[src/rtl/emif_weight_loader.sv]
// emif_weight_loader: copies C*D consecutive EMIF words into C weight buffers,
// one word per cycle, buffer 0 address 0..D-1 first, then buffer 1, and so on.
// Optional build macro LOADER_CHECKSUM_EN adds a running XOR of written words.
module emif_weight_loader #(
  parameter int unsigned EMIF_ADDR_WIDTH = 14,
  parameter int unsigned DATA_WIDTH      = 128,
  parameter int unsigned BUF_ADDR_WIDTH  = 2,
  parameter int unsigned NUM_BUFS        = 4
) (
  input  logic                              clk,
  input  logic                              reset,
  input  logic                              start,
  input  logic [EMIF_ADDR_WIDTH-1:0]        base_addr,
  input  logic [$clog2(NUM_BUFS+1)-1:0]     buf_count,
  output logic                              busy,
  output logic                              done,
  output logic [EMIF_ADDR_WIDTH-1:0]        emif_address,
  output logic                              emif_wen,
  input  logic [DATA_WIDTH-1:0]             emif_dataout,
  output logic [BUF_ADDR_WIDTH-1:0]         buf_addr,
  output logic [DATA_WIDTH-1:0]             buf_datain,
  output logic [NUM_BUFS-1:0]               buf_we
`ifdef LOADER_CHECKSUM_EN
  ,
  output logic [DATA_WIDTH-1:0]             checksum
`endif
);

  localparam int unsigned DEPTH = 1 << BUF_ADDR_WIDTH;
  localparam int unsigned CNT_W = $clog2(NUM_BUFS + 1);
  localparam int unsigned SEL_W = (NUM_BUFS > 1) ? $clog2(NUM_BUFS) : 1;
  localparam int unsigned IDX_W = SEL_W + BUF_ADDR_WIDTH;

  typedef enum logic [1:0] {
    S_IDLE  = 2'd0,
    S_READ  = 2'd1,
    S_DRAIN = 2'd2,
    S_DONE  = 2'd3
  } state_e;

  state_e                       state_q;
  logic [IDX_W-1:0]             idx_q;
  logic [IDX_W-1:0]             last_idx_q;
  logic [EMIF_ADDR_WIDTH-1:0]   emif_address_q;
  logic                         busy_q;
  logic                         done_q;
  logic [BUF_ADDR_WIDTH-1:0]    buf_addr_q;
  logic [DATA_WIDTH-1:0]        buf_datain_q;
  logic [NUM_BUFS-1:0]          buf_we_q;

  logic [CNT_W-1:0]             count_d;
  logic [IDX_W-1:0]             last_idx_d;
  logic [SEL_W-1:0]             sel_d;
  logic [NUM_BUFS-1:0]          we_d;
  logic                         start_acc_d;

  // Clamp the requested count, derive the final word index and the write target.
  always_comb begin
    count_d     = (buf_count > CNT_W'(NUM_BUFS)) ? CNT_W'(NUM_BUFS) : buf_count;
    last_idx_d  = IDX_W'((32'(count_d) * DEPTH) - 32'd1);
    sel_d       = idx_q[IDX_W-1:BUF_ADDR_WIDTH];
    we_d        = NUM_BUFS'(1) << sel_d;
    start_acc_d = start && ((state_q == S_IDLE) || (state_q == S_DONE));
  end

  // Load sequencer: read stage in READ, write stage one cycle behind it.
  always_ff @(posedge clk) begin
    if (reset) begin
      state_q        <= S_IDLE;
      idx_q          <= '0;
      last_idx_q     <= '0;
      emif_address_q <= '0;
      busy_q         <= 1'b0;
      done_q         <= 1'b0;
      buf_addr_q     <= '0;
      buf_datain_q   <= '0;
      buf_we_q       <= '0;
    end else begin
      buf_we_q <= '0;
      case (state_q)
        S_IDLE, S_DONE: begin
          if (start) begin
            emif_address_q <= base_addr;
            idx_q          <= '0;
            last_idx_q     <= last_idx_d;
            if (count_d == '0) begin
              emif_address_q <= '0;
              done_q         <= 1'b1;
              state_q        <= S_DONE;
            end else begin
              done_q  <= 1'b0;
              busy_q  <= 1'b1;
              state_q <= S_READ;
            end
          end
        end
        S_READ: begin
          buf_datain_q <= emif_dataout;
          buf_addr_q   <= idx_q[BUF_ADDR_WIDTH-1:0];
          buf_we_q     <= we_d;
          idx_q        <= idx_q + IDX_W'(1);
          if (idx_q == last_idx_q) begin
            emif_address_q <= '0;
            state_q        <= S_DRAIN;
          end else begin
            emif_address_q <= emif_address_q + EMIF_ADDR_WIDTH'(1);
          end
        end
        S_DRAIN: begin
          busy_q  <= 1'b0;
          done_q  <= 1'b1;
          state_q <= S_DONE;
        end
        default: state_q <= S_IDLE;
      endcase
    end
  end

`ifdef LOADER_CHECKSUM_EN
  logic [DATA_WIDTH-1:0] checksum_q;

  // XOR every word on the edge it commits into a buffer.
  always_ff @(posedge clk) begin
    if (reset) begin
      checksum_q <= '0;
    end else if (start_acc_d) begin
      checksum_q <= '0;
    end else if (|buf_we_q) begin
      checksum_q <= checksum_q ^ buf_datain_q;
    end
  end

  assign checksum = checksum_q;
`endif

  assign busy         = busy_q;
  assign done         = done_q;
  assign emif_address = emif_address_q;
  assign emif_wen     = 1'b0;
  assign buf_addr     = buf_addr_q;
  assign buf_datain   = buf_datain_q;
  assign buf_we       = buf_we_q;

endmodule

[config.mk]
export PLATFORM = ihp-sg13g2
export DESIGN_NAME = emif_weight_loader
export DESIGN_NICKNAME = d
export VERILOG_FILES = /design/src/rtl/emif_weight_loader.sv
export SDC_FILE = /design/constraint.sdc
export NUM_CORES = 1
export LEC_CHECK = 0
export CAP_MARGIN = 20
export CORE_MARGIN = 20
export CORE_UTILIZATION = 40
export CTS_BUF_LIST = sg13g2_buf_2 sg13g2_buf_4 sg13g2_buf_8
export DETAILED_ROUTE_END_ITERATION = 7
export DONT_BUFFER_PORTS = 1
export PLACE_DENSITY_LB_ADDON = 0.12
export SLEW_MARGIN = 5
export SYNTH_ARGS = -nofsm -noshare
export SYNTH_HDL_FRONTEND = slang
export SYNTH_SLANG_ARGS = --single-unit
export TNS_END_PERCENT = 10
[constraint.sdc]
create_clock -name clk -period 1.7 [get_ports clk]
set_clock_uncertainty 0.05 [all_clocks]
set_input_delay 0.17 -clock clk [delete_from_list [all_inputs] [get_ports clk]]
set_output_delay 0.17 -clock clk [all_outputs]
set_load 0.02 [all_outputs]
==> results.yml, run 1 <==
run:
  maxCapViolations: 0
setup_path:
  crit_path_end: "buf_datain[85]"
  timing.rr.end: "buf_datain[85]"
  worstPathRequired_ns: 1.84
  slowest_stage: "dlygate4sd3_1"
  r2r_setup_slack_ns: 0.08
  cpPeakStageDelay_ns: 0.39
  cp-start-kind: "flip-flop"
  timing.rr.start: "state_q[1]"
  crit_path_cell_trace: "nand2b_2, buf_4, buf_1, buf_2, nand2_1, a21oi_1, dlygate4sd3_1"
  rr_worst_depth: 7
  path_max_fanout: 8
  critPathKind: "flip-flop to flip-flop"
  crit_arrival_ns: 1.77
  cp-startpoint: "state_q[1]"
  crit_path_end_kind: "flip-flop"
timing:
  fin_crit_ns: 1.62
  drv_slew: 0
  slew_headroom_pct: 70.1
  rsz0062_at_grt: "true"
  fin_setup_tns_ns: 0
  fmax_mhz: 616
  setup_viol: 0
  drv_fanout: 2
  timing.final.ws_setup_ns: 0.0758
  final-hold-violation-count: 19
  fin_crit_sh_pct: 95.5
  fin_hold_ws_ns: -0.0754
  tightest_slew_ns: 0.749
global_route:
  grt_pass1_vias: 6738
  grt_overflow: 0
  grt_use_total_pct: 9.33
  grt_max_degree: 163
  antenna_found_initial: 0
  grt_pass1_wl_um: 51100
yosys:
  yosysUniqueCellTypes: 32
  yosysSeqAreaShare_pct: 60.0
  synth_top_area_cell: "dfrbpq_1"
  avgSynthCellArea_um2: 16.9
  synth_ff_type: "dfrbpq_1"
  synth_cells: 768
  ys_seq_elements: 159
  synth_warnings: 1
  synth_top_cell_area_share_pct: 60.0
  netlist_area_um2: 13000
  synth_area_leaders: "dfrbpq_1, nand2_1, a21oi_1, buf_1, buf_2"
final_layout:
  fin_util_pct: 61.8
  final_cell_mix: "nand2_1, dlygate4sd3_1, a21oi_1, dfrbpq_1, tiehi"
  drive_above_1_share_pct: 6.44
  fillers: 1508
  final_common_cell: "nand2_1"
  syn_to_final_growth_pct: 48.7
  diodes: 0
  nets: 1375
  fin_area_um2: 19300
  finalNonFillerCells: 1226
place:
  gp_congestion: 0.588
  place_area_um2: 14000
  dpl_worst_slack_ns: 0.335
  hpwl_um: 24300
  port_buffers: 0
  placedCellCount: 924
drt:
  drtIter0Drc: 307
  dr_wl_metal3_um: 16500
  viasPerCell: 5.47
  postRouteAntennaNets: 0
  dr.pass1.iters: 4
  metal4_wirelength_um: 1130
  wl_metal2_um: 18800
  finalWirelength_um: 36400
  wl_per_cell_um: 29.7
  vias: 6705
  drc: 0
cts:
  cts_sinks: 159
  cts_buffer_depth: 3
  cts_inserted_buffers: 49
  cts_tree: "done"
  clkLatencyLatePin_ns: 0.31
  htree_levels: 5
  cts-root-buf: "buf_8"
  path_clk_slew_ns: 0.03
die:
  ios: 299
  die_w_um: 220
  coreArea_um2: 31200
  die_area_um2: 48400
  fp-row-count: 46
  start_util_pct: 41.6
  dieHeight_um: 220
  nWellTaps: 0
worst_hold_path:
  hp-start: "reset"
  min-delay-path-class: "primary input to flip-flop"
power_and_ir_drop:
  p_leak_nw: 908
  total_power_mw: 10.5
  ir_worst_vdd_v: 0.0119
  pwr_density_cell_nw_per_um2: 543
run_status:
  failed_checks: "negative hold slack, max-fanout violations"
  status: "complete, but fails checks"
synthesized netlist by cell type, types with 2 or more instances:
cell type / n
and4_1: 2
buf_2: 24
dfrbpq_1: 159
a221oi_1: 2
xnor2_1: 7
buf_4: 2
xor2_1: 4
nor3_2: 2
nor2b_1: 4
a22oi_1: 13
nand2_1: 275
nand4_1: 5
inv_1: 12
buf_8: 6
and2_1: 2
a21oi_1: 159
nand2b_1: 4
nor4_1: 6
nor2_1: 10
nor3_1: 4
buf_1: 33
o21ai_1: 11
or3_1: 2
nor4_2: 2
or2_1: 7
nand3_1: 5
worst max-delay path: cells and delay by family, from the launching register on:
kind,cells,cell delay [ns]
AND/OR/NAND/NOR,2,0.26
buffers and inverters,4,0.85
AO/OA/AOI/OAI,1,0.12
flip-flops,1,0.23
flip-flops by register name, indices dropped and copies added (netlist names):
signal	count
busy	1
last_idx_q	3
state_q	2
idx_q	4
done	1
buf_addr	2
emif_address	14
buf_we	4
buf_datain	128
report_power, final:
part / internal [mW] / switching [mW] / total (mW)
logic: 0.708 / 0.617 / 1.32
registers: 5.53 / 0.390 / 5.92
clock network: 2.11 / 1.12 / 3.23
total: 8.35 / 2.13 / 10.5
area by class of cell:
type / instances / area, um2 / area share [%]
sequential: 159 / 7790 / 40.4
timing repair buffer: 315 / 4630 / 24.0
multi-input combinational: 530 / 4490 / 23.3
tie: 160 / 1160 / 6.02
clock buffer: 49 / 1160 / 5.99
inverter: 12 / 65.3 / 0.339
clock inverter: 1 / 5.44 / 0.0282
logic make-up (layout without fill, tap and decap cells):
| logic type | after synthesis | after routing | synth area share (%) |
|---|---|---|---|
| and+or+nand+nor | 333 | 333 | 20.0 |
| AOI/OAI and AO/OA | 186 | 186 | 13.3 |
| DFF | 159 | 159 | 60.0 |
| buffers and inverters | 77 | 377 | 5.34 |
| xor gates and xnor gates | 11 | 11 | 1.23 |
| other | 2 | 160 | 0.112 |
layer usage:
layer / part of all wire, % / GRT usage (%) / vias up
Metal1: - / - / 3417
Metal2: 52 / 22.7 / 3114
Metal3: 45 / 15.2 / 172
Metal4: 3.1 / 0.284 / 2
Metal5: 0.0082 / 0 / -
repair_timing:
action / CTS / global route
gates resized for setup: 0 / 18
setup buffers: 0 / 2
hold buffers: 197 / 53
endpoints found under the setup margin: 0 / 87
hold endpoints to repair: 157 / 53
how the worst min path moves through the flow:
| stage | slack (ns) | endpoint | depth (start not counted) |
|---|---|---|---|
| 6_report | -0.08 | last_idx_q[1] | 1 |
| 5_1_grt | 0.001 | done | 4 |
| 4_1_cts | -0.08 | buf_datain[18] | 2 |
| 3_5_place_dp | 0.23 | buf_datain[70] | 2 |
| 3_3_place_gp | 0.23 | buf_datain[65] | 2 |
| 2_1_floorplan | 0.23 | buf_datain[0] | 2 |
No activity file was read; power rests on OpenSTA's default activity.
==> run 2: changes to the inputs <==
- clock period: 1.7 -> 1.65 ns (I/O delays scaled with it)
==> run 2 against run 1 <==
  * The flow still finishes with violations (negative hold slack, max-fanout violations)
  * Total power up 2.3%
  * Combinational power about the same
  * Final area down 2.0%
  * Cell count down 1.5%
  * Sequential share of layout area increased by 0.82 points
  * Sequential power up 3%
  * Non-clock buffer count decreased by 19
  * Count of clock-buffer cells in the layout is the same
  * Fmax grew 2.0%
  * First-iteration DRC count is 20% higher
  * Routed wire length decreased by 2.9%
  * Via count increased by 0.49%
  * Critical path type unchanged
==> results.yml, run 2 (same netlist as run 1, synthesis figures left out) <==
run_status:
  status: "complete, but fails checks"
  failed_checks: "negative hold slack, max-fanout violations"
final_layout:
  diodes: 0
  finalNonFillerCells: 1207
  seqCellArea_um2: 7790
  syn_to_final_growth_pct: 45.8
  largest_register_ffs: 128
  final_cell_mix: "nand2_1, dlygate4sd3_1, a21oi_1, tiehi, dfrbpq_1"
  drive_above_1_share_pct: 6.63
  multiInputGateArea_um2: 4490
  final_common_cell: "nand2_1"
  fin_area_um2: 18900
  fillers: 1527
  nets: 1356
timing:
  fin_hold_ws_ns: -0.0416
  fin_crit_ns: 1.59
  drv_fanout: 1
  fin_setup_tns_ns: 0
  fmax_mhz: 628
  slew_headroom_pct: 89.6
  setup_viol: 0
  final-hold-violation-count: 69
  drv_slew: 0
  tightest_slew_ns: 0.260
  fin_crit_sh_pct: 96.5
drt:
  wl_metal2_um: 18100
  drtIter0Drc: 369
  metal4_wirelength_um: 1000
  viasPerCell: 5.58
  drc: 0
  vias: 6738
  dr_wl_metal3_um: 16200
  dr.pass1.iters: 5
  wl_per_cell_um: 29.3
  postRouteAntennaNets: 0
  finalWirelength_um: 35300
cts:
  cts_sinks: 159
  cts_buffer_depth: 3
  clkLatencyLatePin_ns: 0.30
  htree_levels: 5
  cts_inserted_buffers: 49
  cts_tree: "done"
  cts-root-buf: "buf_8"
  path_clk_slew_ns: 0.03
die:
  die_area_um2: 48400
  die_w_um: 220
  coreArea_um2: 31200
  ios: 299
  fp-row-count: 46
  dieHeight_um: 220
  nWellTaps: 0
  start_util_pct: 41.6
run:
  maxCapViolations: 0
global_route:
  antenna_found_initial: 0
  grt_pass1_vias: 6763
  grt_use_total_pct: 9.37
  grt_pass1_wl_um: 51500
  grt_overflow: 0
  grt_max_degree: 163
power_and_ir_drop:
  ir_worst_vdd_v: 0.0146
  p_leak_nw: 927
  total_power_mw: 10.7
  pwr_density_cell_nw_per_um2: 567
setup_path:
  worstPathRequired_ns: 1.78
  crit_arrival_ns: 1.73
  crit_path_end_kind: "flip-flop"
  cp-start-kind: "flip-flop"
  path_max_fanout: 7
  critPathKind: "flip-flop to flip-flop"
place:
  place_area_um2: 14000
  port_buffers: 0
  gp_congestion: 0.589
  hpwl_um: 24400
  placedCellCount: 927
worst_hold_path:
  min-delay-path-class: "primary input to flip-flop"
-- run 2: changes by cell type in the layout (fill, tap and decap cells not counted) --
cell           delta
dfrbpq_2          +1
dfrbpq_1          -1
buf_1             +7
buf_8             +1
dlygate4sd3_1    -26
buf_4             -4
buf_2             +3
-- run 2: area by class of cell --
| type | count | share of cell area (%) |
|---|---|---|
| Multi-Input combinational cell | 530 | 23.7 |
| Clock inverter | 1 | 0.0288 |
| Sequential cell | 159 | 41.2 |
| Timing Repair Buffer | 296 | 22.5 |
| Tie cell | 160 | 6.14 |
| Inverter | 12 | 0.345 |
| Clock buffer | 49 | 6.11 |
-- run 2: what timing repair did --
| item | in CTS | in global routing |
|---|---|---|
| setup buffers | 0 | 6 |
| hold endpoints to repair | 158 | 25 |
| setup endpoints to repair | 0 | 63 |
| hold buffers | 196 | 28 |
| gates resized for setup | 0 | 18 |
-- run 2: routing by layer --
layer   share of wire, %  track usage, %  up-vias
Metal1                 -               -     3372
Metal2                51            23.3     3199
Metal4               2.8           0.256        2
Metal5             0.014               0        -
Metal3                46            14.9      165
-- run 2: worst max-delay path, cell delays in order, from the launching register on --
cell and delay [ns]:
dfrbpq_1 0.23, nand2b_2 0.15, buf_4 0.12, buf_1 0.16
buf_2 0.15, nand2_1 0.08, a21oi_1 0.13, dlygate4sd3_1 0.40
-- run 2: final timing paths --
path / start / to / slack [ns] / cells past startpoint
max: state_q[1] / buf_datain[71] / 0.06 / 7
min: reset / emif_address[10] / -0.04 / 2
max reg2reg: state_q[1] / buf_datain[71] / 0.06 / 7
min reg2reg: last_idx_q[1] / last_idx_q[1] / 0.26 / 2
-- run 2: power breakdown --
group	switching [mW]	total [mW]	internal, mW
clock	1.16	3.33	2.17
sequential	0.392	6.10	5.70
combinational	0.623	1.30	0.675
-- run 2: stage by stage --
stage,util [%],setup WS (ns)
2_1_floorplan,-,0.472
3_3_place_gp,44.8,0.368
3_5_place_dp,44.9,0.318
4_1_cts,58.8,0.0296
5_1_grt,60.6,-0.0354
6_report,60.6,0.0570
==> run 3: changes to the inputs <==
- ABC_AREA: default -> 1
- CORE_UTILIZATION: 40 -> 60
==> run 3 against run 2 <==
  * The run ends with max-fanout violations unresolved
  * Global-route usage is 5.1 points higher
  * Combinational power is 34% higher
  * Critical path type unchanged
  * Core utilization is 26 points higher
  * Routed wire length is 8.4% higher
  * Synthesized area is 1.7% lower
  * Setup slack better by 0.047 ns
  * Die area is 29% lower
  * Total power is 17% higher
  * Final area is 7.2% lower
  * Synthesized cell count is 0.13% higher
==> results.yml, run 3 <==
run_status:
  status: "complete, but fails checks"
  failed_checks: "max-fanout violations"
yosys:
  synth_warnings: 1
  ys_seq_elements: 159
  yosys.cell_count.top_type: "dfrbpq_1"
  synth_cells: 769
  synth_top_area_cell: "dfrbpq_1"
  netlist_area_um2: 12700
  avgSynthCellArea_um2: 16.6
  synth_common_cells: "dfrbpq_1, a21oi_1, inv_1"
  synth_top_cell_area_share_pct: 61.1
  yosysUniqueCellTypes: 28
  yosysSeqAreaShare_pct: 61.1
  synth_area_leaders: "dfrbpq_1, a21oi_1, o21ai_1, inv_1, buf_1"
  synth_ff_type: "dfrbpq_1"
timing:
  fmax_mhz: 647
  timing.final.ws_setup_ns: 0.104
  drv_fanout: 1
  fin_crit_sh_pct: 93.7
  fin_hold_ws_ns: 0.0205
  slew_headroom_pct: 90.8
  setup_viol: 0
  fin_crit_ns: 1.55
  tightest_slew_ns: 0.231
  final-hold-violation-count: 0
  rsz0062_at_grt: "true"
  fin_setup_tns_ns: 0
  drv_slew: 0
setup_path:
  crit_path_end_kind: "flip-flop"
  r2r_setup_slack_ns: 0.10
  path_buf_inv: 1
  crit_path_cell_trace: "nand2_2, nor3_2, nand3_1, nor3_2, nand3_1, nor3_2, buf_1, nand3_1, nand3_1, a21oi_2"
  slowest_stage: "dfrbpq_2"
  critPathTopFamily: "simple AND/OR/NAND/NOR gates"
  critPathKind: "flip-flop to flip-flop"
  cpPeakStageDelay_ns: 0.23
  path_common_cell: "nand3_1"
  path_max_fanout: 4
  worstPathRequired_ns: 1.78
  cp-start-kind: "flip-flop"
  crit_arrival_ns: 1.67
cts:
  cts-root-buf: "buf_8"
  htree_levels: 5
  cts_tree: "done"
  clkLatencyLatePin_ns: 0.30
  cts_sinks: 159
  path_clk_slew_ns: 0.03
  cts_buffer_depth: 3
  cts_inserted_buffers: 49
place:
  gp_congestion: 0.621
  placedCellCount: 960
  port_buffers: 0
  hpwl_um: 24300
  place_area_um2: 14100
  dpl_worst_slack_ns: 0.0890
power_and_ir_drop:
  internal_power_mw: 9.26
  pwr-share-clk_pct: 26.9
  pwr_density_cell_nw_per_um2: 717
  p_leak_nw: 339
  total_power_mw: 12.6
  power_frac_comb_pct: 13.8
  swShare_pct: 26.4
  ir_worst_vdd_v: 0.00748
  power_switching_mw: 3.33
  p_seq_share_pct: 59.3
global_route:
  grt_pass1_vias: 6678
  antenna_found_initial: 0
  grt_overflow: 0
  grt_max_degree: 21
  grt_pass1_wl_um: 54800
  grt_use_total_pct: 14.5
die:
  die_w_um: 186
  start_util_pct: 62.7
  nWellTaps: 0
  dieHeight_um: 186
  ios: 299
  die_area_um2: 34500
  coreArea_um2: 20300
  fp-row-count: 37
final_layout:
  fillers: 596
  largest_register_ffs: 128
  final_cell_mix: "tiehi, inv_1, dfrbpq_1"
  finalNonFillerCells: 1153
  drive_above_1_share_pct: 6.07
  final_common_cell: "tiehi"
  diodes: 0
  nets: 1302
  syn_to_final_growth_pct: 37.7
  fin_util_pct: 86.3
  fin_area_um2: 17600
drt:
  drtIter0Drc: 633
  viasPerCell: 6.20
  dr.pass1.iters: 7
  drc: 0
  vias: 7153
  wl_per_cell_um: 33.2
  postRouteAntennaNets: 0
  finalWirelength_um: 38300
worst_hold_path:
  min-delay-path-class: "primary input to flip-flop"
run:
  maxCapViolations: 0
run 3: changes by cell type in the layout (fill, tap and decap cells not counted), moves of 12 or more:
cell | previous run | this run
a22oi_1 | 13 | 1
buf_1 | 49 | 85
buf_2 | 20 | 6
dlygate4sd3_1 | 224 | 138
inv_1 | 13 | 156
nand2_1 | 275 | 13
nand3_1 | 5 | 22
o21ai_1 | 11 | 146
run 3: cell families after synthesis:
| group | after synthesis | synth area share [%] |
|---|---|---|
| buf+inv | 210 | 10.1 |
| flops | 159 | 61.1 |
| xor+xnor | 2 | 0.228 |
| compound gates | 313 | 22.7 |
| other cells | 2 | 0.114 |
| simple gates | 83 | 5.71 |
run 3: power by group through the flow:
stage / Sequential (mW) / Clock [mW] / Combinational [mW]
floorplan: 7.20 / 0 / 1.03
finish: 7.46 / 3.39 / 1.74
CTS: 7.44 / 3.35 / 1.58
detailed placement: 7.47 / 0 / 1.35
global route: 7.53 / 3.57 / 1.91
global placement: 7.45 / 0 / 1.26
run 3: repair_timing:
action	4_1_cts	5_1_grt
endpoints found under the hold margin	151	0
gates resized for setup	0	5
hold buffers	138	0
setup buffers	0	2
endpoints found under the setup margin	0	4
run 3: final timing paths:
path,end,cells after the start,start
max,emif_address[13],10,emif_address[0]
min,last_idx_q[2],3,buf_count[0]
max reg2reg,emif_address[13],10,emif_address[0]
min reg2reg,state_q[0],2,state_q[0]
run 3: per-layer routing:
metal	share of wire [%]	routed length (um)	track usage (%)
Metal2	52	19800	39.2
Metal3	40	15300	19.9
Metal4	8.1	3110	1.27
Metal5	0.16	61	0
run 3: layout make-up:
type	count	area (um2)	share of cell area, %
repair buffers	229	2920	16.7
multi-input cells	398	3660	20.8
flip-flops and latches	159	7790	44.4
tie cells	160	1160	6.61
clock buffers	49	1160	6.58
inverters	157	858	4.89
clock inverters	1	5.44	0.0310
run 3: worst register-to-register path, stage by stage, from the launching register on:
cell	delay (ns)
dfrbpq_2	0.23
nand2_2	0.10
nor3_2	0.13
nand3_1	0.16
nor3_2	0.13
nand3_1	0.15
nor3_2	0.16
buf_1	0.11
nand3_1	0.07
nand3_1	0.07
a21oi_2	0.06
